### config.mk
export PLATFORM = ihp-sg13g2
export DESIGN_NAME = pad_alsaqr_rx_filter
export DESIGN_NICKNAME = d
export VERILOG_FILES = /design/src/rtl/pad_rx_pkg.sv /design/src/rtl/pad_rx_evt_fifo.sv /design/src/rtl/pad_alsaqr_rx_filter.sv
export SDC_FILE = /design/constraint.sdc
export NUM_CORES = 1
export LEC_CHECK = 0
export BUFFER_PORTS_ARGS = -buffer_cell sg13g2_buf_1
export CORE_MARGIN = 18
export CORE_UTILIZATION = 30
export CTS_BUF_LIST = sg13g2_buf_8
export DETAILED_ROUTE_END_ITERATION = 12
export GPL_TIMING_DRIVEN = 0
export PLACE_DENSITY = 0.56
export REMOVE_ABC_BUFFERS = 1
export SYNTH_ARGS = -nofsm -noshare
export SYNTH_HDL_FRONTEND = slang
export SYNTH_HIERARCHICAL = 1
export SYNTH_SLANG_ARGS = --single-unit
### constraint.sdc
create_clock -name clk_i -period 3.81 [get_ports clk_i]
set_clock_uncertainty 0.1 [all_clocks]
set_input_delay 0 -clock clk_i [delete_from_list [all_inputs] [get_ports clk_i]]
set_output_delay 0 -clock clk_i [all_outputs]
set_load 0.005 [all_outputs]
### src/rtl/pad_rx_pkg.sv
// Shared types and constants for the pad receive filter: filter states,
// edge-select bit positions, the queued event type and the default queue depth.
package pad_rx_pkg;

  typedef enum logic [1:0] {
    STB_LO = 2'd0,
    PND_HI = 2'd1,
    STB_HI = 2'd2,
    PND_LO = 2'd3
  } filt_state_e;

  localparam int unsigned EDGE_RISE = 0;
  localparam int unsigned EDGE_FALL = 1;

  typedef struct packed {
    logic rise;
  } pad_evt_t;

  localparam int unsigned DEFAULT_FIFO_DEPTH = 2;

endpackage

### src/rtl/pad_rx_evt_fifo.sv
// Small event queue for filtered pad edges. A push into a full queue is taken
// only when a pop happens in the same cycle; popping an empty queue does nothing.
module pad_rx_evt_fifo
  import pad_rx_pkg::*;
#(
  parameter int unsigned DEPTH = DEFAULT_FIFO_DEPTH
) (
  input  logic     clk_i,
  input  logic     rst_i,
  input  logic     push_i,
  input  pad_evt_t push_data_i,
  input  logic     pop_i,
  output pad_evt_t pop_data_o,
  output logic     full_o,
  output logic     empty_o
);

  localparam int unsigned PTR_W = $clog2(DEPTH);
  localparam int unsigned CNT_W = $clog2(DEPTH + 1);
  localparam logic [CNT_W-1:0] FULL_CNT = CNT_W'(DEPTH);

  pad_evt_t           mem_r [DEPTH];
  logic [PTR_W-1:0]   wr_ptr_r;
  logic [PTR_W-1:0]   rd_ptr_r;
  logic [CNT_W-1:0]   count_r;
  logic               do_pop_s;
  logic               do_push_s;

  assign empty_o    = (count_r == {CNT_W{1'b0}});
  assign full_o     = (count_r == FULL_CNT);
  assign do_pop_s   = pop_i & ~empty_o;
  assign do_push_s  = push_i & (~full_o | do_pop_s);
  assign pop_data_o = empty_o ? pad_evt_t'(1'b0) : mem_r[rd_ptr_r];

  // Storage, pointers and occupancy; DEPTH is a power of two so pointers wrap naturally.
  always_ff @(posedge clk_i) begin
    if (rst_i) begin
      for (int i = 0; i < int'(DEPTH); i++) begin
        mem_r[i] <= pad_evt_t'(1'b0);
      end
      wr_ptr_r <= {PTR_W{1'b0}};
      rd_ptr_r <= {PTR_W{1'b0}};
      count_r  <= {CNT_W{1'b0}};
    end else begin
      if (do_push_s) begin
        mem_r[wr_ptr_r] <= push_data_i;
        wr_ptr_r        <= wr_ptr_r + PTR_W'(1);
      end
      if (do_pop_s) begin
        rd_ptr_r <= rd_ptr_r + PTR_W'(1);
      end
      case ({do_push_s, do_pop_s})
        2'b10:   count_r <= count_r + CNT_W'(1);
        2'b01:   count_r <= count_r - CNT_W'(1);
        default: count_r <= count_r;
      endcase
    end
  end

endmodule

### src/rtl/pad_alsaqr_rx_filter.sv
// Pad receive path: synchronizer, glitch filter FSM and edge-event queue.
// Define PAD_RX_SYNC3_EN to add a third synchronizer stage.
module pad_alsaqr_rx_filter
  import pad_rx_pkg::*;
#(
  parameter logic        RST_LEVEL  = 1'b0,
  parameter int unsigned FIFO_DEPTH = DEFAULT_FIFO_DEPTH
) (
  input  logic       clk_i,
  input  logic       rst_i,
  input  logic       pad_o_i,
  input  logic [7:0] filt_len_i,
  input  logic [1:0] edge_sel_i,
  output logic       data_o,
  output logic       evt_valid_o,
  output logic       evt_rise_o,
  input  logic       evt_ready_i,
  output logic       ovf_o,
  input  logic       ovf_clr_i
);

`ifdef PAD_RX_SYNC3_EN
  localparam int unsigned SYNC_STAGES = 3;
`else
  localparam int unsigned SYNC_STAGES = 2;
`endif

  localparam filt_state_e RST_STATE = RST_LEVEL ? STB_HI : STB_LO;

  logic [SYNC_STAGES-1:0] sync_r;
  logic                   s_s;
  filt_state_e            state_r;
  filt_state_e            state_n_s;
  logic [7:0]             cnt_r;
  logic [7:0]             cnt_n_s;
  logic                   data_n_s;
  logic                   push_s;
  logic                   pop_s;
  logic                   full_s;
  logic                   empty_s;
  logic                   drop_s;
  pad_evt_t               push_evt_s;
  pad_evt_t               head_evt_s;

  assign s_s = sync_r[SYNC_STAGES-1];

  // Filter next state: leave a stable state on a mismatch, commit once s has held long enough.
  always_comb begin
    state_n_s = state_r;
    cnt_n_s   = cnt_r;
    case (state_r)
      STB_LO: begin
        if (s_s) begin
          if (filt_len_i == 8'd0) begin
            state_n_s = STB_HI;
          end else begin
            state_n_s = PND_HI;
            cnt_n_s   = 8'd1;
          end
        end else begin
          state_n_s = STB_LO;
        end
      end
      PND_HI: begin
        if (!s_s) begin
          state_n_s = STB_LO;
          cnt_n_s   = 8'd0;
        end else if (cnt_r >= filt_len_i) begin
          state_n_s = STB_HI;
          cnt_n_s   = 8'd0;
        end else begin
          cnt_n_s = cnt_r + 8'd1;
        end
      end
      STB_HI: begin
        if (!s_s) begin
          if (filt_len_i == 8'd0) begin
            state_n_s = STB_LO;
          end else begin
            state_n_s = PND_LO;
            cnt_n_s   = 8'd1;
          end
        end else begin
          state_n_s = STB_HI;
        end
      end
      PND_LO: begin
        if (s_s) begin
          state_n_s = STB_HI;
          cnt_n_s   = 8'd0;
        end else if (cnt_r >= filt_len_i) begin
          state_n_s = STB_LO;
          cnt_n_s   = 8'd0;
        end else begin
          cnt_n_s = cnt_r + 8'd1;
        end
      end
      default: begin
        state_n_s = RST_STATE;
        cnt_n_s   = 8'd0;
      end
    endcase
  end

  assign data_n_s        = (state_n_s == STB_HI) || (state_n_s == PND_LO);
  assign push_s          = (data_n_s & ~data_o & edge_sel_i[EDGE_RISE])
                         | (~data_n_s & data_o & edge_sel_i[EDGE_FALL]);
  assign push_evt_s.rise = data_n_s;
  assign pop_s           = evt_valid_o & evt_ready_i;
  assign drop_s          = push_s & full_s & ~pop_s;

  // Synchronizer, filter state and the registered level output.
  always_ff @(posedge clk_i) begin
    if (rst_i) begin
      sync_r  <= {SYNC_STAGES{RST_LEVEL}};
      state_r <= RST_STATE;
      cnt_r   <= 8'd0;
      data_o  <= RST_LEVEL;
    end else begin
      sync_r  <= {sync_r[SYNC_STAGES-2:0], pad_o_i};
      state_r <= state_n_s;
      cnt_r   <= cnt_n_s;
      data_o  <= data_n_s;
    end
  end

  // Sticky overflow; a drop in the same cycle as a clear keeps the flag set.
  always_ff @(posedge clk_i) begin
    if (rst_i) begin
      ovf_o <= 1'b0;
    end else if (drop_s) begin
      ovf_o <= 1'b1;
    end else if (ovf_clr_i) begin
      ovf_o <= 1'b0;
    end else begin
      ovf_o <= ovf_o;
    end
  end

  pad_rx_evt_fifo #(
    .DEPTH (FIFO_DEPTH)
  ) u_evt_fifo (
    .clk_i       (clk_i),
    .rst_i       (rst_i),
    .push_i      (push_s),
    .push_data_i (push_evt_s),
    .pop_i       (pop_s),
    .pop_data_o  (head_evt_s),
    .full_o      (full_s),
    .empty_o     (empty_s)
  );

  assign evt_valid_o = ~empty_s;
  assign evt_rise_o  = head_evt_s.rise;

endmodule

### ihp-sg13g2_excerpts/config.mk
# Excerpt of ihp-sg13g2/config.mk
# A value set with ?= is a default, which the design's own settings replace.
export DONT_USE_CELLS += \
sg13g2_lgcp_1 \
sg13g2_sighold \
sg13g2_slgcp_1 \
sg13g2_dfrbp_2
export IO_PLACER_V ?= Metal2
export IO_PLACER_H ?= Metal3
export CORE_MARGIN ?= 17.5
export PLACE_DENSITY ?= 0.65
export MIN_ROUTING_LAYER    ?= Metal2
export MAX_ROUTING_LAYER    ?= Metal5
### ihp-sg13g2_excerpts/tech.lef
# Excerpt of ihp-sg13g2/lef/sg13g2_tech.lef
LAYER Metal2
  TYPE ROUTING ;
  DIRECTION VERTICAL ;
  PITCH 0.48 ;
  WIDTH 0.20 ;
END Metal2
LAYER Metal3
  TYPE ROUTING ;
  DIRECTION HORIZONTAL ;
  PITCH 0.42 ;
  WIDTH 0.20 ;
END Metal3
LAYER Metal4
  TYPE ROUTING ;
  DIRECTION VERTICAL ;
  PITCH 0.48 ;
  WIDTH 0.20 ;
END Metal4
LAYER Metal5
  TYPE ROUTING ;
  DIRECTION HORIZONTAL ;
  PITCH 0.42 ;
  WIDTH 0.20 ;
END Metal5
# Excerpt of ihp-sg13g2/lef/sg13g2_stdcell.lef
SITE CoreSite
  CLASS CORE ;
  SIZE 0.48 BY 3.78 ;
END CoreSite
### ihp-sg13g2_excerpts/setRC.tcl
# Excerpt of ihp-sg13g2/setRC.tcl
# kohm/um and pF/um, for estimates until the routed wires are extracted.
set_layer_rc -layer Metal2 -resistance 2.53519E-03 -capacitance 1.69121E-04
set_layer_rc -layer Metal3 -resistance 1.54329E-03 -capacitance 1.82832E-04
set_layer_rc -layer Metal4 -resistance 6.31424E-04 -capacitance 1.66454E-04
set_layer_rc -layer Metal5 -resistance 6.84051E-04 -capacitance 8.57431E-05
set_wire_rc -signal -resistance 2.07259E-03 -capacitance 1.73072E-04
set_wire_rc -clock -resistance 2.48603E-03 -capacitance 1.44812E-04
### ihp-sg13g2_excerpts/cells.lib
/* An excerpt, not the whole library; the values are those that the flow read. It holds, for a
   selection of cell families, the type with the most instances after synthesis of run 1. Some cells
   of the worst setup path after synthesis of run 1 are included. Some of that path's arcs have
   their delay table, in full. Other cells, attributes and tables are omitted. */
/* ihp-sg13g2/lib/sg13g2_stdcell_typ_1p20V_25C.lib */
library (sg13g2_stdcell_typ_1p20V_25C) {
  delay_model : table_lookup;
  capacitive_load_unit (1,pf);
  leakage_power_unit : "1pW";
  time_unit : "1ns";
  voltage_unit : "1V";
  nom_temperature : 25;
  nom_voltage : 1.2;
  operating_conditions (sg13g2_stdcell_typ_1p20V_25C) {
    process : 1;
    temperature : 25;
    voltage : 1.2;
  }
  lu_table_template (TIMING_DELAY_7x7ds1) {
    variable_1 : input_net_transition;
    variable_2 : total_output_net_capacitance;
  }
  cell (sg13g2_a21oi_1) {
    area : 9.072;
    cell_leakage_power : 114.477;
    pin (Y) {
      direction : "output";
      function : "!((A1*A2)+B1)";
      timing () {
        related_pin : "A2";
        timing_sense : negative_unate;
        timing_type : combinational;
        cell_fall (TIMING_DELAY_7x7ds1) {
          index_1 ("0.0186, 0.0966, 0.174, 0.3294, 0.6408, 1.263, 2.5074");
          index_2 ("0.001, 0.0234, 0.039, 0.0648, 0.108, 0.18, 0.3");
          values ( \
            "0.0437264, 0.138243, 0.202253, 0.307777, 0.484323, 0.777835, 1.26719", \
            "0.0725252, 0.175583, 0.240124, 0.345771, 0.522307, 0.816419, 1.30523", \
            "0.0914559, 0.207923, 0.275062, 0.381905, 0.558629, 0.85247, 1.34211", \
            "0.117786, 0.261257, 0.336195, 0.449849, 0.629933, 0.924408, 1.41415", \
            "0.153592, 0.344823, 0.436272, 0.566693, 0.762833, 1.06775, 1.55973", \
            "0.200996, 0.46861, 0.587389, 0.752247, 0.983912, 1.32493, 1.84301", \
            "0.265774, 0.637842, 0.805929, 1.027, 1.32473, 1.73945, 2.33171" \
          );
        }
      }
    }
    pin (A1) {
      direction : "input";
      capacitance : 0.00301392;
      rise_capacitance : 0.00298592;
      fall_capacitance : 0.00304192;
    }
    pin (A2) {
      direction : "input";
      capacitance : 0.00304949;
      rise_capacitance : 0.00309582;
      fall_capacitance : 0.00300316;
    }
    pin (B1) {
      direction : "input";
      capacitance : 0.00287829;
      rise_capacitance : 0.0029488;
      fall_capacitance : 0.00280779;
    }
  }
  cell (sg13g2_dfrbpq_1) {
    area : 48.9888;
    cell_leakage_power : 510.516;
    pin (Q) {
      direction : "output";
      function : "IQ";
    }
    pin (CLK) {
      direction : "input";
      capacitance : 0.00276968;
      rise_capacitance : 0.00296935;
      fall_capacitance : 0.00253673;
    }
    pin (D) {
      direction : "input";
      capacitance : 0.00141962;
      rise_capacitance : 0.00140953;
      fall_capacitance : 0.00142972;
    }
    pin (RESET_B) {
      direction : "input";
      capacitance : 0.00508666;
      rise_capacitance : 0.00509659;
      fall_capacitance : 0.00507838;
    }
    ff (IQ,IQN) {
      clear : "RESET_B'";
      clocked_on : "CLK";
      next_state : "D";
    }
  }
  cell (sg13g2_inv_1) {
    area : 5.4432;
    cell_leakage_power : 63.0032;
    pin (Y) {
      direction : "output";
      function : "!(A)";
    }
    pin (A) {
      direction : "input";
      capacitance : 0.00286745;
      rise_capacitance : 0.0029192;
      fall_capacitance : 0.00281571;
    }
  }
  cell (sg13g2_nand2b_1) {
    area : 9.072;
    cell_leakage_power : 128.618;
    pin (Y) {
      direction : "output";
      function : "!(!A_N*B)";
    }
    pin (A_N) {
      direction : "input";
      capacitance : 0.00224218;
      rise_capacitance : 0.0022721;
      fall_capacitance : 0.00221226;
    }
    pin (B) {
      direction : "input";
      capacitance : 0.00302537;
      rise_capacitance : 0.00314371;
      fall_capacitance : 0.00290704;
    }
  }
  cell (sg13g2_nand3_1) {
    area : 9.072;
    pin (Y) {
      direction : "output";
      function : "!(A*B*C)";
      timing () {
        related_pin : "C";
        timing_sense : negative_unate;
        timing_type : combinational;
        cell_rise (TIMING_DELAY_7x7ds1) {
          index_1 ("0.0186, 0.0966, 0.174, 0.3294, 0.6408, 1.263, 2.5074");
          index_2 ("0.001, 0.0234, 0.039, 0.0648, 0.108, 0.18, 0.3");
          values ( \
            "0.0313866, 0.0958941, 0.139441, 0.211636, 0.330721, 0.53022, 0.861751", \
            "0.0617536, 0.139592, 0.184045, 0.255866, 0.375537, 0.575159, 0.906614", \
            "0.0792797, 0.175198, 0.224006, 0.298042, 0.417999, 0.617091, 0.948859", \
            "0.102656, 0.231595, 0.291776, 0.376799, 0.503878, 0.705288, 1.03718", \
            "0.132787, 0.314283, 0.394878, 0.504831, 0.656829, 0.876483, 1.21634", \
            "0.167397, 0.421963, 0.536974, 0.685804, 0.887002, 1.15827, 1.54223", \
            "0.202573, 0.555001, 0.719473, 0.935239, 1.21367, 1.58174, 2.07117" \
          );
        }
      }
    }
    pin (A) {
      direction : "input";
      capacitance : 0.00287977;
      rise_capacitance : 0.00291574;
      fall_capacitance : 0.0028438;
    }
    pin (B) {
      direction : "input";
      capacitance : 0.00300949;
      rise_capacitance : 0.00311491;
      fall_capacitance : 0.00290407;
    }
    pin (C) {
      direction : "input";
      capacitance : 0.00297917;
      rise_capacitance : 0.00310025;
      fall_capacitance : 0.00285809;
    }
  }
  cell (sg13g2_nor2b_1) {
    area : 9.072;
    cell_leakage_power : 130.258;
    pin (Y) {
      direction : "output";
      function : "!(A+!B_N)";
    }
    pin (A) {
      direction : "input";
      capacitance : 0.00292348;
      rise_capacitance : 0.00299738;
      fall_capacitance : 0.00284958;
    }
    pin (B_N) {
      direction : "input";
      capacitance : 0.00226593;
      rise_capacitance : 0.00229613;
      fall_capacitance : 0.00223574;
    }
  }
}
* Cells and area after synthesis of run 1, for the excerpt's cell types *
instances and area
  cell type                      count  area (µm²)
  dfrbpq_1                       20     979.8
  nor2b_1                        12     108.9
  a21oi_1                        11     99.8
  inv_1                          9      49.0
  nand2b_1                       8      72.6
  nand3_1                        5      45.4
  types not in the excerpt (24)  71     823.7
  total                          136    2,179.0

* Worst setup path after synthesis of run 1, arc by arc *
No wires, ideal clock.

launch
  kind = register to register
  launch clock arrival = 0.0000 ns

arc by arc
  cell type  timing arc  edge in and out  slew at the input (ns)  fanout  load (pF)  cell delay (ns)
  dfrbpq_1   CLK->Q      rise->rise       0.0000                  5       0.0169     0.1936
  nand2b_1   B->Y        rise->fall       0.0783                  1       0.0029     0.0643
  nand3_1    C->Y        fall->rise       0.0378                  1       0.0031     0.0453
  nand4_1    D->Y        rise->fall       0.0362                  1       0.0030     0.1044
  a221oi_1   A2->Y       fall->rise       0.0768                  2       0.0064     0.1897
  a21oi_1    B1->Y       rise->fall       0.1501                  1       0.0022     0.0569
  nand2b_2   A_N->Y      fall->fall       0.0494                  5       0.0188     0.1398
  nor2_1     A->Y        fall->rise       0.0764                  7       0.0228     0.1921
  nand2b_1   A_N->Y      rise->rise       0.2035                  2       0.0060     0.1271
  a21oi_1    A2->Y       rise->fall       0.0485                  1       0.0030     0.0635
  nor4_1     B->Y        fall->rise       0.0526                  1       0.0014     0.1268

end of the path
  arrival time = 1.3036 ns
  data required time = 3.5707 ns
  setup slack = 2.2671 ns

==> flow_summary.yaml, run 1 <==
timing:
  min_period_ns: 1.82
  setup_viol: 0
  timing.final.crit_share_pct: 47.7
  hold_viol_final: 0
  maxClockFrequency_mhz: 551
  finalSetupTns_ns: 0
  timing.max_slew.rel_slack_pct: 80.4
  unrepaired_setup_endpoints_after_global_routing: "no"
  timing.hold.ws_ns: 0.0271
  pins_over_their_fanout_limit: 0
  maxSlewViolCount: 0
  worst_slack_ns: 1.99
  tightest_slew_ns: 0.492
critical_path:
  arrival_ns: 1.74
  critPathLaunchType: "register"
  worst-path-max-fanout: 7
  worstSetupPathType: "register to register"
  worst_setup_path_end_kind: "register"
  required_ns: 3.73
run:
  cap_viol_max_count: 0
route:
  post-route-drc-count: 0
  antenna_violating_nets_left: 0
  wirelength_mm: 3.60
  route.detailed.wl_per_inst_um: 20.0
  viasPerCell: 5.49
  drt-initial-drc-count: 61
  routed-via-count: 988
  dr.pass1.iters: 4
die:
  ios: 19
  core-area_um2: 7070
  fp.dieH_um: 121
  n_tap_cell: 0
  fp.dieW_um: 121
  floorplan.die_area_um2: 14700
  start_util_pct: 30.8
  floorplan.rows: 22
placed_design:
  io_buffers: 18
  place.gp.congestion: 0.466
  dpl_cell_area_um2: 2440
  detailedPlace.worstSlack_ns: 2.01
  detailedPlacementHpwl_mm: 2.91
worst_hold_path:
  hp-class: "primary input to register"
cts:
  cts.path.max_buffers: 2
  worst_skew_pair_later_pin_latency_ns: 0.14
  cts_root_buf: "sg13g2_buf_8"
  cts_htree_levels: 2
  numCtsBuffers: 5
  clkTransAtPathRegs_ns: 0.03
  cts_tree: "done"
  numClockSinks: 20
  cts_resized: 0
  post_cts_setup_buffers: 0
global_routing:
  grt_util_all_layers_pct: 3.67
  globalRoute.totalOverflow: 0
  initial_antenna_violation_count: 0
  grt_pass1_vias: 967
  grt_max_degree: 9
  first_pass_grt_wire_length_mm: 5.77
synthesis:
  synthesis.instances: 136
  ys_warn_count: 4
  fraction_of_post_synthesis_cell_area_in_the_top_cell_type_by_area_pct: 45.0
  yosys.area.top_type: "sg13g2_dfrbpq_1"
  netlist_area_before_placement_um2: 2180
  yosysSeqAreaShare_pct: 45.0
  ys_seq_elements: 20
  post_synth.cell_area_avg_um2: 16.0
  synth_cell_type_count: 30
  synth_top_cells_by_area: "sg13g2_dfrbpq_1, sg13g2_mux2_1, sg13g2_nor2b_1"
pwr:
  netSwitchingPower_uw: 69.0
  power.static_leakage_uw: 0.289
  netSwitchingFraction_pct: 14.9
  power.ir.vdd_worst_mv: 1.20
  power-per-cell-area_nw_per_um2: 179
  power.share.clock_pct: 32.7
  combPwrFrac_pct: 5.1
  pwr-share-seq_pct: 62.3
  internal_power_uw: 394
finish:
  multi_input_logic_area_um2: 1110
  post_route_cells_drive_above_1_share_pct: 11.1
  finish.utilization_pct: 36.7
  register_area_um2: 980
  layout.filler_cells: 461
  syn_to_final_growth_pct: 18.9
  number_of_antenna_diodes: 0
  nNetsFinal: 197
  fin_area_um2: 2590
run_status:
  outcome: "finished clean"
cells in the final DEF (no fill, tap or decap), types with 2 or more instances in the layout:
cell type              n
sg13g2_nand3_1         5
sg13g2_inv_1           9
sg13g2_a21o_1          2
sg13g2_buf_1          20
sg13g2_nor2_2          7
sg13g2_nor2b_1        12
sg13g2_a221oi_1        3
sg13g2_tiehi          20
sg13g2_xor2_1          3
sg13g2_xnor2_1         6
sg13g2_buf_8           5
sg13g2_nand2_1         8
sg13g2_nor4_1          3
sg13g2_o21ai_1         5
sg13g2_dlygate4sd3_1   2
sg13g2_nor2b_2         3
sg13g2_a21oi_1        11
sg13g2_nand2b_1        8
sg13g2_and4_1          2
sg13g2_a22oi_1         2
sg13g2_mux2_1          6
sg13g2_dfrbpq_1       20
sg13g2_nor2_1          8
sg13g2_nand3b_1        2
sequential cells by signal (all words and copies together) (netlist names), named ones only:
name,cells
cnt_r,8
data_o,1
ovf_o,1
state_r,1
sync_r,2
u_evt_fifo/count_r,2
u_evt_fifo/mem_r,2
u_evt_fifo/rd_ptr_r,1
u_evt_fifo/wr_ptr_r,1
logic make-up after synthesis:
kind of cell	after synthesis	share of synthesized area (%)
other cells	2	0.666
simple gates	64	28.6
compound gates	24	11.5
flops	20	45.0
buf+inv	11	3.25
xor+xnor	9	6.00
mux	6	5.00
cells in the mapped netlist:
cell,instances
sg13g2_a22oi_1,2
sg13g2_nand4_1,1
sg13g2_a221oi_1,3
sg13g2_nand2b_2,1
sg13g2_nand2b_1,8
sg13g2_inv_2,1
sg13g2_dfrbpq_1,20
sg13g2_or2_2,1
sg13g2_nor2b_1,12
sg13g2_and4_1,2
sg13g2_nor2b_2,3
sg13g2_mux2_1,6
sg13g2_xor2_1,3
sg13g2_a21oi_2,1
sg13g2_nand2_1,8
sg13g2_nor2_1,8
sg13g2_nand3_1,5
sg13g2_a21o_1,2
sg13g2_tiehi,2
sg13g2_inv_1,9
sg13g2_buf_4,1
sg13g2_o21ai_1,5
sg13g2_nor4_1,3
sg13g2_nand3b_1,2
sg13g2_or4_1,1
sg13g2_nor2_2,7
sg13g2_xnor2_1,6
sg13g2_nor3_2,1
sg13g2_and3_1,1
sg13g2_a21oi_1,11
repair_timing:
action / 4_1_cts / 5_1_grt
setup endpoints to repair: 0 / 0
hold buffers: 2 / 0
hold endpoints to repair: 2 / 0
worst max-delay path, stage by stage, from the launching register on:
cell and delay, ns:
sg13g2_dfrbpq_1 0.21, sg13g2_inv_1 0.08, sg13g2_o21ai_1 0.12, sg13g2_a221oi_1 0.10
sg13g2_a221oi_1 0.21, sg13g2_a21oi_1 0.07, sg13g2_nand2b_2 0.17, sg13g2_nor2_1 0.25
sg13g2_nand2b_1 0.10, sg13g2_a21oi_1 0.11, sg13g2_mux2_1 0.18
final cells by class:
class / instances / share of cell area (%)
clock buffer: 5 / 4.55
inverter: 10 / 2.17
multi-input combinational: 103 / 43.0
sequential: 20 / 37.8
tie: 20 / 5.60
timing repair buffer: 22 / 6.86
power groups by stage:
stage | clock (uW) | combinational (uW) | sequential (uW)
2_1_floorplan | 0 | 13.5 | 290
3_5_place_dp | 0 | 22.0 | 291
6_report | 151 | 23.5 | 288
3_3_place_gp | 0 | 20.8 | 291
4_1_cts | 156 | 23.3 | 288
5_1_grt | 165 | 26.4 | 288
final timing paths:
path | slack (ns) | start | to | depth (start not counted)
max | 1.99 | cnt_r[2] | u_evt_fifo/mem_r[0] | 10
min | 0.03 | rst_i | u_evt_fifo/wr_ptr_r | 3
max reg2reg | 1.99 | cnt_r[2] | u_evt_fifo/mem_r[0] | 10
min reg2reg | 0.16 | sync_r[0] | sync_r[1] | 1
metal layers:
layer | wire length [um] | global-route usage (%)
Metal2 | 2050 | 9.73
Metal3 | 1520 | 5.47
Metal4 | 28 | 0
Metal5 | 0 | 0
through the flow:
| stage | total power (uW) | cells |
|---|---|---|
| 2_1_floorplan | 304 | 153 |
| 3_3_place_gp | 311 | 171 |
| 3_5_place_dp | 313 | 173 |
| 4_1_cts | 468 | 180 |
| 5_1_grt | 480 | 180 |
| 6_report | 463 | 180 |
Note: power is estimated with default switching activity, not from simulation.
==> run 2: changes to the inputs <==
==> constraint.sdc (replaced) <==
create_clock -name clk_i -period 1.8 [get_ports clk_i]
set_clock_uncertainty 0.1 [all_clocks]
set_input_delay 0 -clock clk_i [delete_from_list [all_inputs] [get_ports clk_i]]
set_output_delay 0 -clock clk_i [all_outputs]
set_load 0.005 [all_outputs]
==> flow_summary.yaml, run 2 (synthesized netlist as in run 1, its figures left out) <==
critical_path:
  crit_path_cell_trace: "inv_1 -> o21ai_1 -> a221oi_1 -> a221oi_1 -> a21oi_1 -> nand2b_2 -> nor2_2 -> buf_1 -> xor2_1 -> a21o_1 -> a21oi_1"
  crit_slowest_cell: "sg13g2_a221oi_1"
  worst-path-max-fanout: 6
  cpPeakStageDelay_ns: 0.22
  cp.buffers_inverters: 2
  critPathLaunchType: "register"
  arrival_ns: 1.56
  worstSetupPathType: "register to register"
  worst_setup_path_end_kind: "register"
  required_ns: 1.72
  path_delay_family: "compound AO/OA/AOI/OAI gates"
timing:
  hold_viol_final: 0
  setup_viol: 0
  timing.max_slew.rel_slack_pct: 80.3
  pins_over_their_fanout_limit: 0
  unrepaired_setup_endpoints_after_global_routing: "no"
  timing.final.crit_share_pct: 91.3
  maxClockFrequency_mhz: 608
  tightest_slew_ns: 0.493
  finalSetupTns_ns: 0
  min_period_ns: 1.64
  maxSlewViolCount: 0
route:
  viasPerCell: 5.54
  detailroute.wirelength.metal3_mm: 1.55
  dr.pass1.iters: 4
  metal4_wirelength_um: 122
  post-route-drc-count: 0
  routed-via-count: 1025
  route.detailed.wl_per_inst_um: 19.9
  route.layer.metal2.wl_mm: 2.01
  drt-initial-drc-count: 51
  wirelength_mm: 3.67
  antenna_violating_nets_left: 0
finish:
  layout.filler_cells: 462
  syn_to_final_growth_pct: 20.7
  nNetsFinal: 202
  max_flop_register: "cnt_r"
  register_area_um2: 980
  number_of_antenna_diodes: 0
  multi_input_logic_area_um2: 1120
  fin_cells: 185
  largest_register_ff_count: 8
  layout.cells.most_common: "sg13g2_buf_1"
  post_route_cells_drive_above_1_share_pct: 11.4
  final_cell_mix: "sg13g2_buf_1, sg13g2_dfrbpq_1, sg13g2_tiehi"
global_routing:
  first_pass_grt_wire_length_mm: 5.82
  grt_pass1_vias: 968
  globalRoute.totalOverflow: 0
  grt_util_all_layers_pct: 3.70
  grt_max_degree: 9
  initial_antenna_violation_count: 0
cts:
  cts.path.max_buffers: 2
  cts_tree: "done"
  numCtsBuffers: 5
  cts_root_buf: "sg13g2_buf_8"
  cts_htree_levels: 2
  clkTransAtPathRegs_ns: 0.03
  worst_skew_pair_later_pin_latency_ns: 0.14
  numClockSinks: 20
worst_hold_path:
  hp-class: "primary input to register"
die:
  n_tap_cell: 0
  floorplan.die_area_um2: 14700
  ios: 19
  floorplan.rows: 22
  fp.dieH_um: 121
  core-area_um2: 7070
  start_util_pct: 30.8
  fp.dieW_um: 121
run_status:
  outcome: "finished clean"
placed_design:
  detailedPlacementHpwl_mm: 2.91
  place.gp.congestion: 0.466
  place.detailed.instances: 173
  io_buffers: 18
pwr:
  power.ir.vdd_worst_mv: 2.62
  power.static_leakage_uw: 0.286
  post-layout-total-power_uw: 980
  power-per-cell-area_nw_per_um2: 373
run:
  cap_viol_max_count: 0
==> run 2: changes by cell type in the layout (fill, tap and decap cells not counted) <==
cell           previous run  this run
sg13g2_buf_1             20        25
sg13g2_nor2_2             7         8
sg13g2_nor2_1             8         7
==> run 2: per-layer routing <==
layer	track usage [%]	part of all wire, %	vias up
Metal1	-	-	560
Metal2	9.86	55	445
Metal3	5.44	42	20
Metal4	0	3.3	0
Metal5	0	0	-
==> run 2: path summary, 6_finish.rpt <==
check	start	to	slack [ns]	cells past startpoint
setup / recovery	cnt_r[2]	u_evt_fifo/count_r[0]	0.16	11
hold / removal	rst_i	u_evt_fifo/wr_ptr_r	0.03	3
setup reg to reg	cnt_r[2]	u_evt_fifo/count_r[0]	0.16	11
hold reg to reg	sync_r[0]	sync_r[1]	0.16	1
==> run 2: cell type report <==
| type | instances | area share, % |
|---|---|---|
| inverter | 10 | 2.14 |
| sequential | 20 | 37.2 |
| multi-input combinational | 103 | 42.5 |
| tie | 20 | 5.52 |
| clock buffer | 5 | 4.48 |
| timing repair buffer | 27 | 8.14 |
==> run 2: worst reg2reg max path: stages (launching register included) <==
cell and delay, ns:
sg13g2_dfrbpq_1 0.21, sg13g2_inv_1 0.08, sg13g2_o21ai_1 0.11, sg13g2_a221oi_1 0.10, sg13g2_a221oi_1 0.22, sg13g2_a21oi_1 0.07
sg13g2_nand2b_2 0.14, sg13g2_nor2_2 0.11, sg13g2_buf_1 0.12, sg13g2_xor2_1 0.07, sg13g2_a21o_1 0.13, sg13g2_a21oi_1 0.06
==> run 2: per-stage QoR <==
step	hold WS [ns]	utilization (%)	cell area, um2	worst slack, ns
floorplan	-0.0472	-	2300	0.257
global placement	0.0482	34.3	2430	0.0478
detailed placement	0.0494	34.5	2440	0.00310
CTS	0.0291	36.7	2590	0.0800
global route	0.0371	37.2	2630	0.00679
finish	0.0294	37.2	2630	0.157
==> run 2: power breakdown <==
part	switching (uW)	internal [uW]
clock	114	204
sequential	2.58	608
combinational	28.5	22.0
total	145	834
==> run 2: timing repair <==
item / in CTS / in global routing
endpoints found under the hold margin: 2 / 0
gates resized for setup: 1 / 0
setup endpoints to repair: 2 / 3
hold buffers: 2 / 0
setup buffers: 0 / 5
pin swaps: 0 / 2
==> run 3: changes to the inputs <==
==> constraint.sdc (replaced) <==
create_clock -name clk_i -period 1.8 [get_ports clk_i]
set_clock_uncertainty 0.1 [all_clocks]
set_input_delay 0.36 -clock clk_i [delete_from_list [all_inputs] [get_ports clk_i]]
set_output_delay 0.36 -clock clk_i [all_outputs]
set_load 0.005 [all_outputs]
==> flow_summary.yaml, run 3 (synthesized netlist as in run 1, its figures left out) <==
timing:
  min_period_ns: 1.67
  tightest_slew_ns: 0.495
  timing.max_slew.rel_slack_pct: 80.3
  maxSlewViolCount: 0
  unrepaired_setup_endpoints_after_global_routing: "no"
  hold_viol_final: 0
  timing.final.crit_share_pct: 92.9
  maxClockFrequency_mhz: 598
  setup_viol: 0
  worst_slack_ns: 0.128
  pins_over_their_fanout_limit: 0
route:
  routed-via-count: 1028
  antenna_violating_nets_left: 0
  dr.pass1.iters: 4
  drt-initial-drc-count: 56
  post-route-drc-count: 0
  wirelength_mm: 3.67
  viasPerCell: 5.62
  route.detailed.wl_per_inst_um: 20.0
critical_path:
  regToRegStartpoint: "cnt_r[2]"
  worst-path-max-fanout: 6
  critPathLaunchType: "primary input"
  required_ns: 1.72
  arrival_ns: 1.59
  worstSetupPathType: "primary input to register"
  reg2reg_to: "u_evt_fifo/count_r[0]"
  worst_setup_path_end_kind: "register"
  r2r_slack_ns: 0.15
  rr_worst_depth: 11
cts:
  cts_root_buf: "sg13g2_buf_8"
  cts.path.max_buffers: 2
  numClockSinks: 20
  cts_htree_levels: 2
  worst_skew_pair_later_pin_latency_ns: 0.14
  clkTransAtPathRegs_ns: 0.03
  cts_tree: "done"
  numCtsBuffers: 5
finish:
  syn_to_final_growth_pct: 19.2
  fin_area_um2: 2600
  multi_input_logic_area_um2: 1120
  fin_cells: 183
  final_cell_mix: "sg13g2_buf_1, sg13g2_dfrbpq_1, sg13g2_tiehi"
  finish.utilization_pct: 36.8
  max_flop_register: "cnt_r"
  largest_register_ff_count: 8
  layout.cells.most_common: "sg13g2_buf_1"
  nNetsFinal: 200
  layout.filler_cells: 464
  register_area_um2: 980
  post_route_cells_drive_above_1_share_pct: 11.5
  number_of_antenna_diodes: 0
die:
  floorplan.rows: 22
  floorplan.die_area_um2: 14700
  fp.dieH_um: 121
  start_util_pct: 30.8
  core-area_um2: 7070
  fp.dieW_um: 121
  ios: 19
  n_tap_cell: 0
pwr:
  power-per-cell-area_nw_per_um2: 376
  power.ir.vdd_worst_mv: 2.60
  power.static_leakage_uw: 0.287
  post-layout-total-power_uw: 977
placed_design:
  detailedPlacementHpwl_mm: 2.91
  place.detailed.instances: 173
  place.gp.congestion: 0.466
  dpl_cell_area_um2: 2440
  io_buffers: 18
  detailedPlace.worstSlack_ns: -0.201
worst_hold_path:
  hp-class: "register to register"
  min_from: "sync_r[0]"
  hold-path-cell-count: 1
  holdPathEnd: "sync_r[1]"
global_routing:
  first_pass_grt_wire_length_mm: 5.80
  grt_max_degree: 9
  initial_antenna_violation_count: 0
  grt_pass1_vias: 962
  grt_util_all_layers_pct: 3.69
  globalRoute.totalOverflow: 0
run:
  cap_viol_max_count: 0
run_status:
  outcome: "finished clean"
[run 3: changes by cell type in the layout (fill, tap and decap cells not counted), sizes merged]
| cell | change |
|---|---|
| dlygate4sd3 | -2 |
[run 3: final cells by class]
type	instances	share of cell area, %
inverters	10	2.16
flip-flops and latches	20	37.7
repair buffers	25	6.98
clock buffers	5	4.54
tie cells	20	5.59
multi-input cells	103	43.0
[run 3: worst max path at each step]
stage / endpoint / slack, ns / cells after the start / startpoint
after floorplan: u_evt_fifo/count_r[1] / 0.09 / 10 / filt_len_i[1]
after global placement: u_evt_fifo/count_r[1] / -0.18 / 11 / filt_len_i[1]
after detailed placement: u_evt_fifo/mem_r[0] / -0.20 / 11 / filt_len_i[1]
after CTS: u_evt_fifo/count_r[1] / 0.04 / 11 / filt_len_i[1]
after global routing: u_evt_fifo/count_r[1] / 0.004 / 11 / filt_len_i[1]
final: u_evt_fifo/count_r[0] / 0.13 / 12 / filt_len_i[1]
[run 3: metrics by stage]
step           hold WS [ns]  TNS, ns
2_1_floorplan         0.143        0
3_3_place_gp          0.149   -0.786
3_5_place_dp          0.153   -0.860
4_1_cts               0.161        0
5_1_grt               0.168        0
6_report              0.159        0
[run 3: power by group]
part	switching, uW	internal (uW)
logic	28.4	19.7
clock network	114	204
registers	2.57	608
[run 3: critical path, stage by stage]
cell and delay (ns):
sg13g2_buf_1 0.07, sg13g2_nand2b_1 0.08, sg13g2_nand3_1 0.05, sg13g2_nand4_1 0.12
sg13g2_a221oi_1 0.21, sg13g2_a21oi_1 0.07, sg13g2_nand2b_2 0.14, sg13g2_nor2_2 0.11
sg13g2_buf_1 0.12, sg13g2_xor2_1 0.07, sg13g2_a21o_1 0.13, sg13g2_a21oi_1 0.06
[run 3: metal layers]
metal | share of wire [%] | global-route usage [%] | wire length [um] | up-vias
Metal1 | - | - | - | 556
Metal3 | 42 | 5.44 | 1550 | 20
Metal4 | 3.1 | 0 | 112 | 0
Metal5 | 0 | 0 | 0 | -
Metal2 | 55 | 9.83 | 2000 | 452
[run 3: timing repair]
item,4_1_cts,5_1_grt
endpoints found under the setup margin,4,5
pin swaps,0,2
setup buffers,0,5
cloned,0,0
resized for setup,1,0
hold buffers,0,0
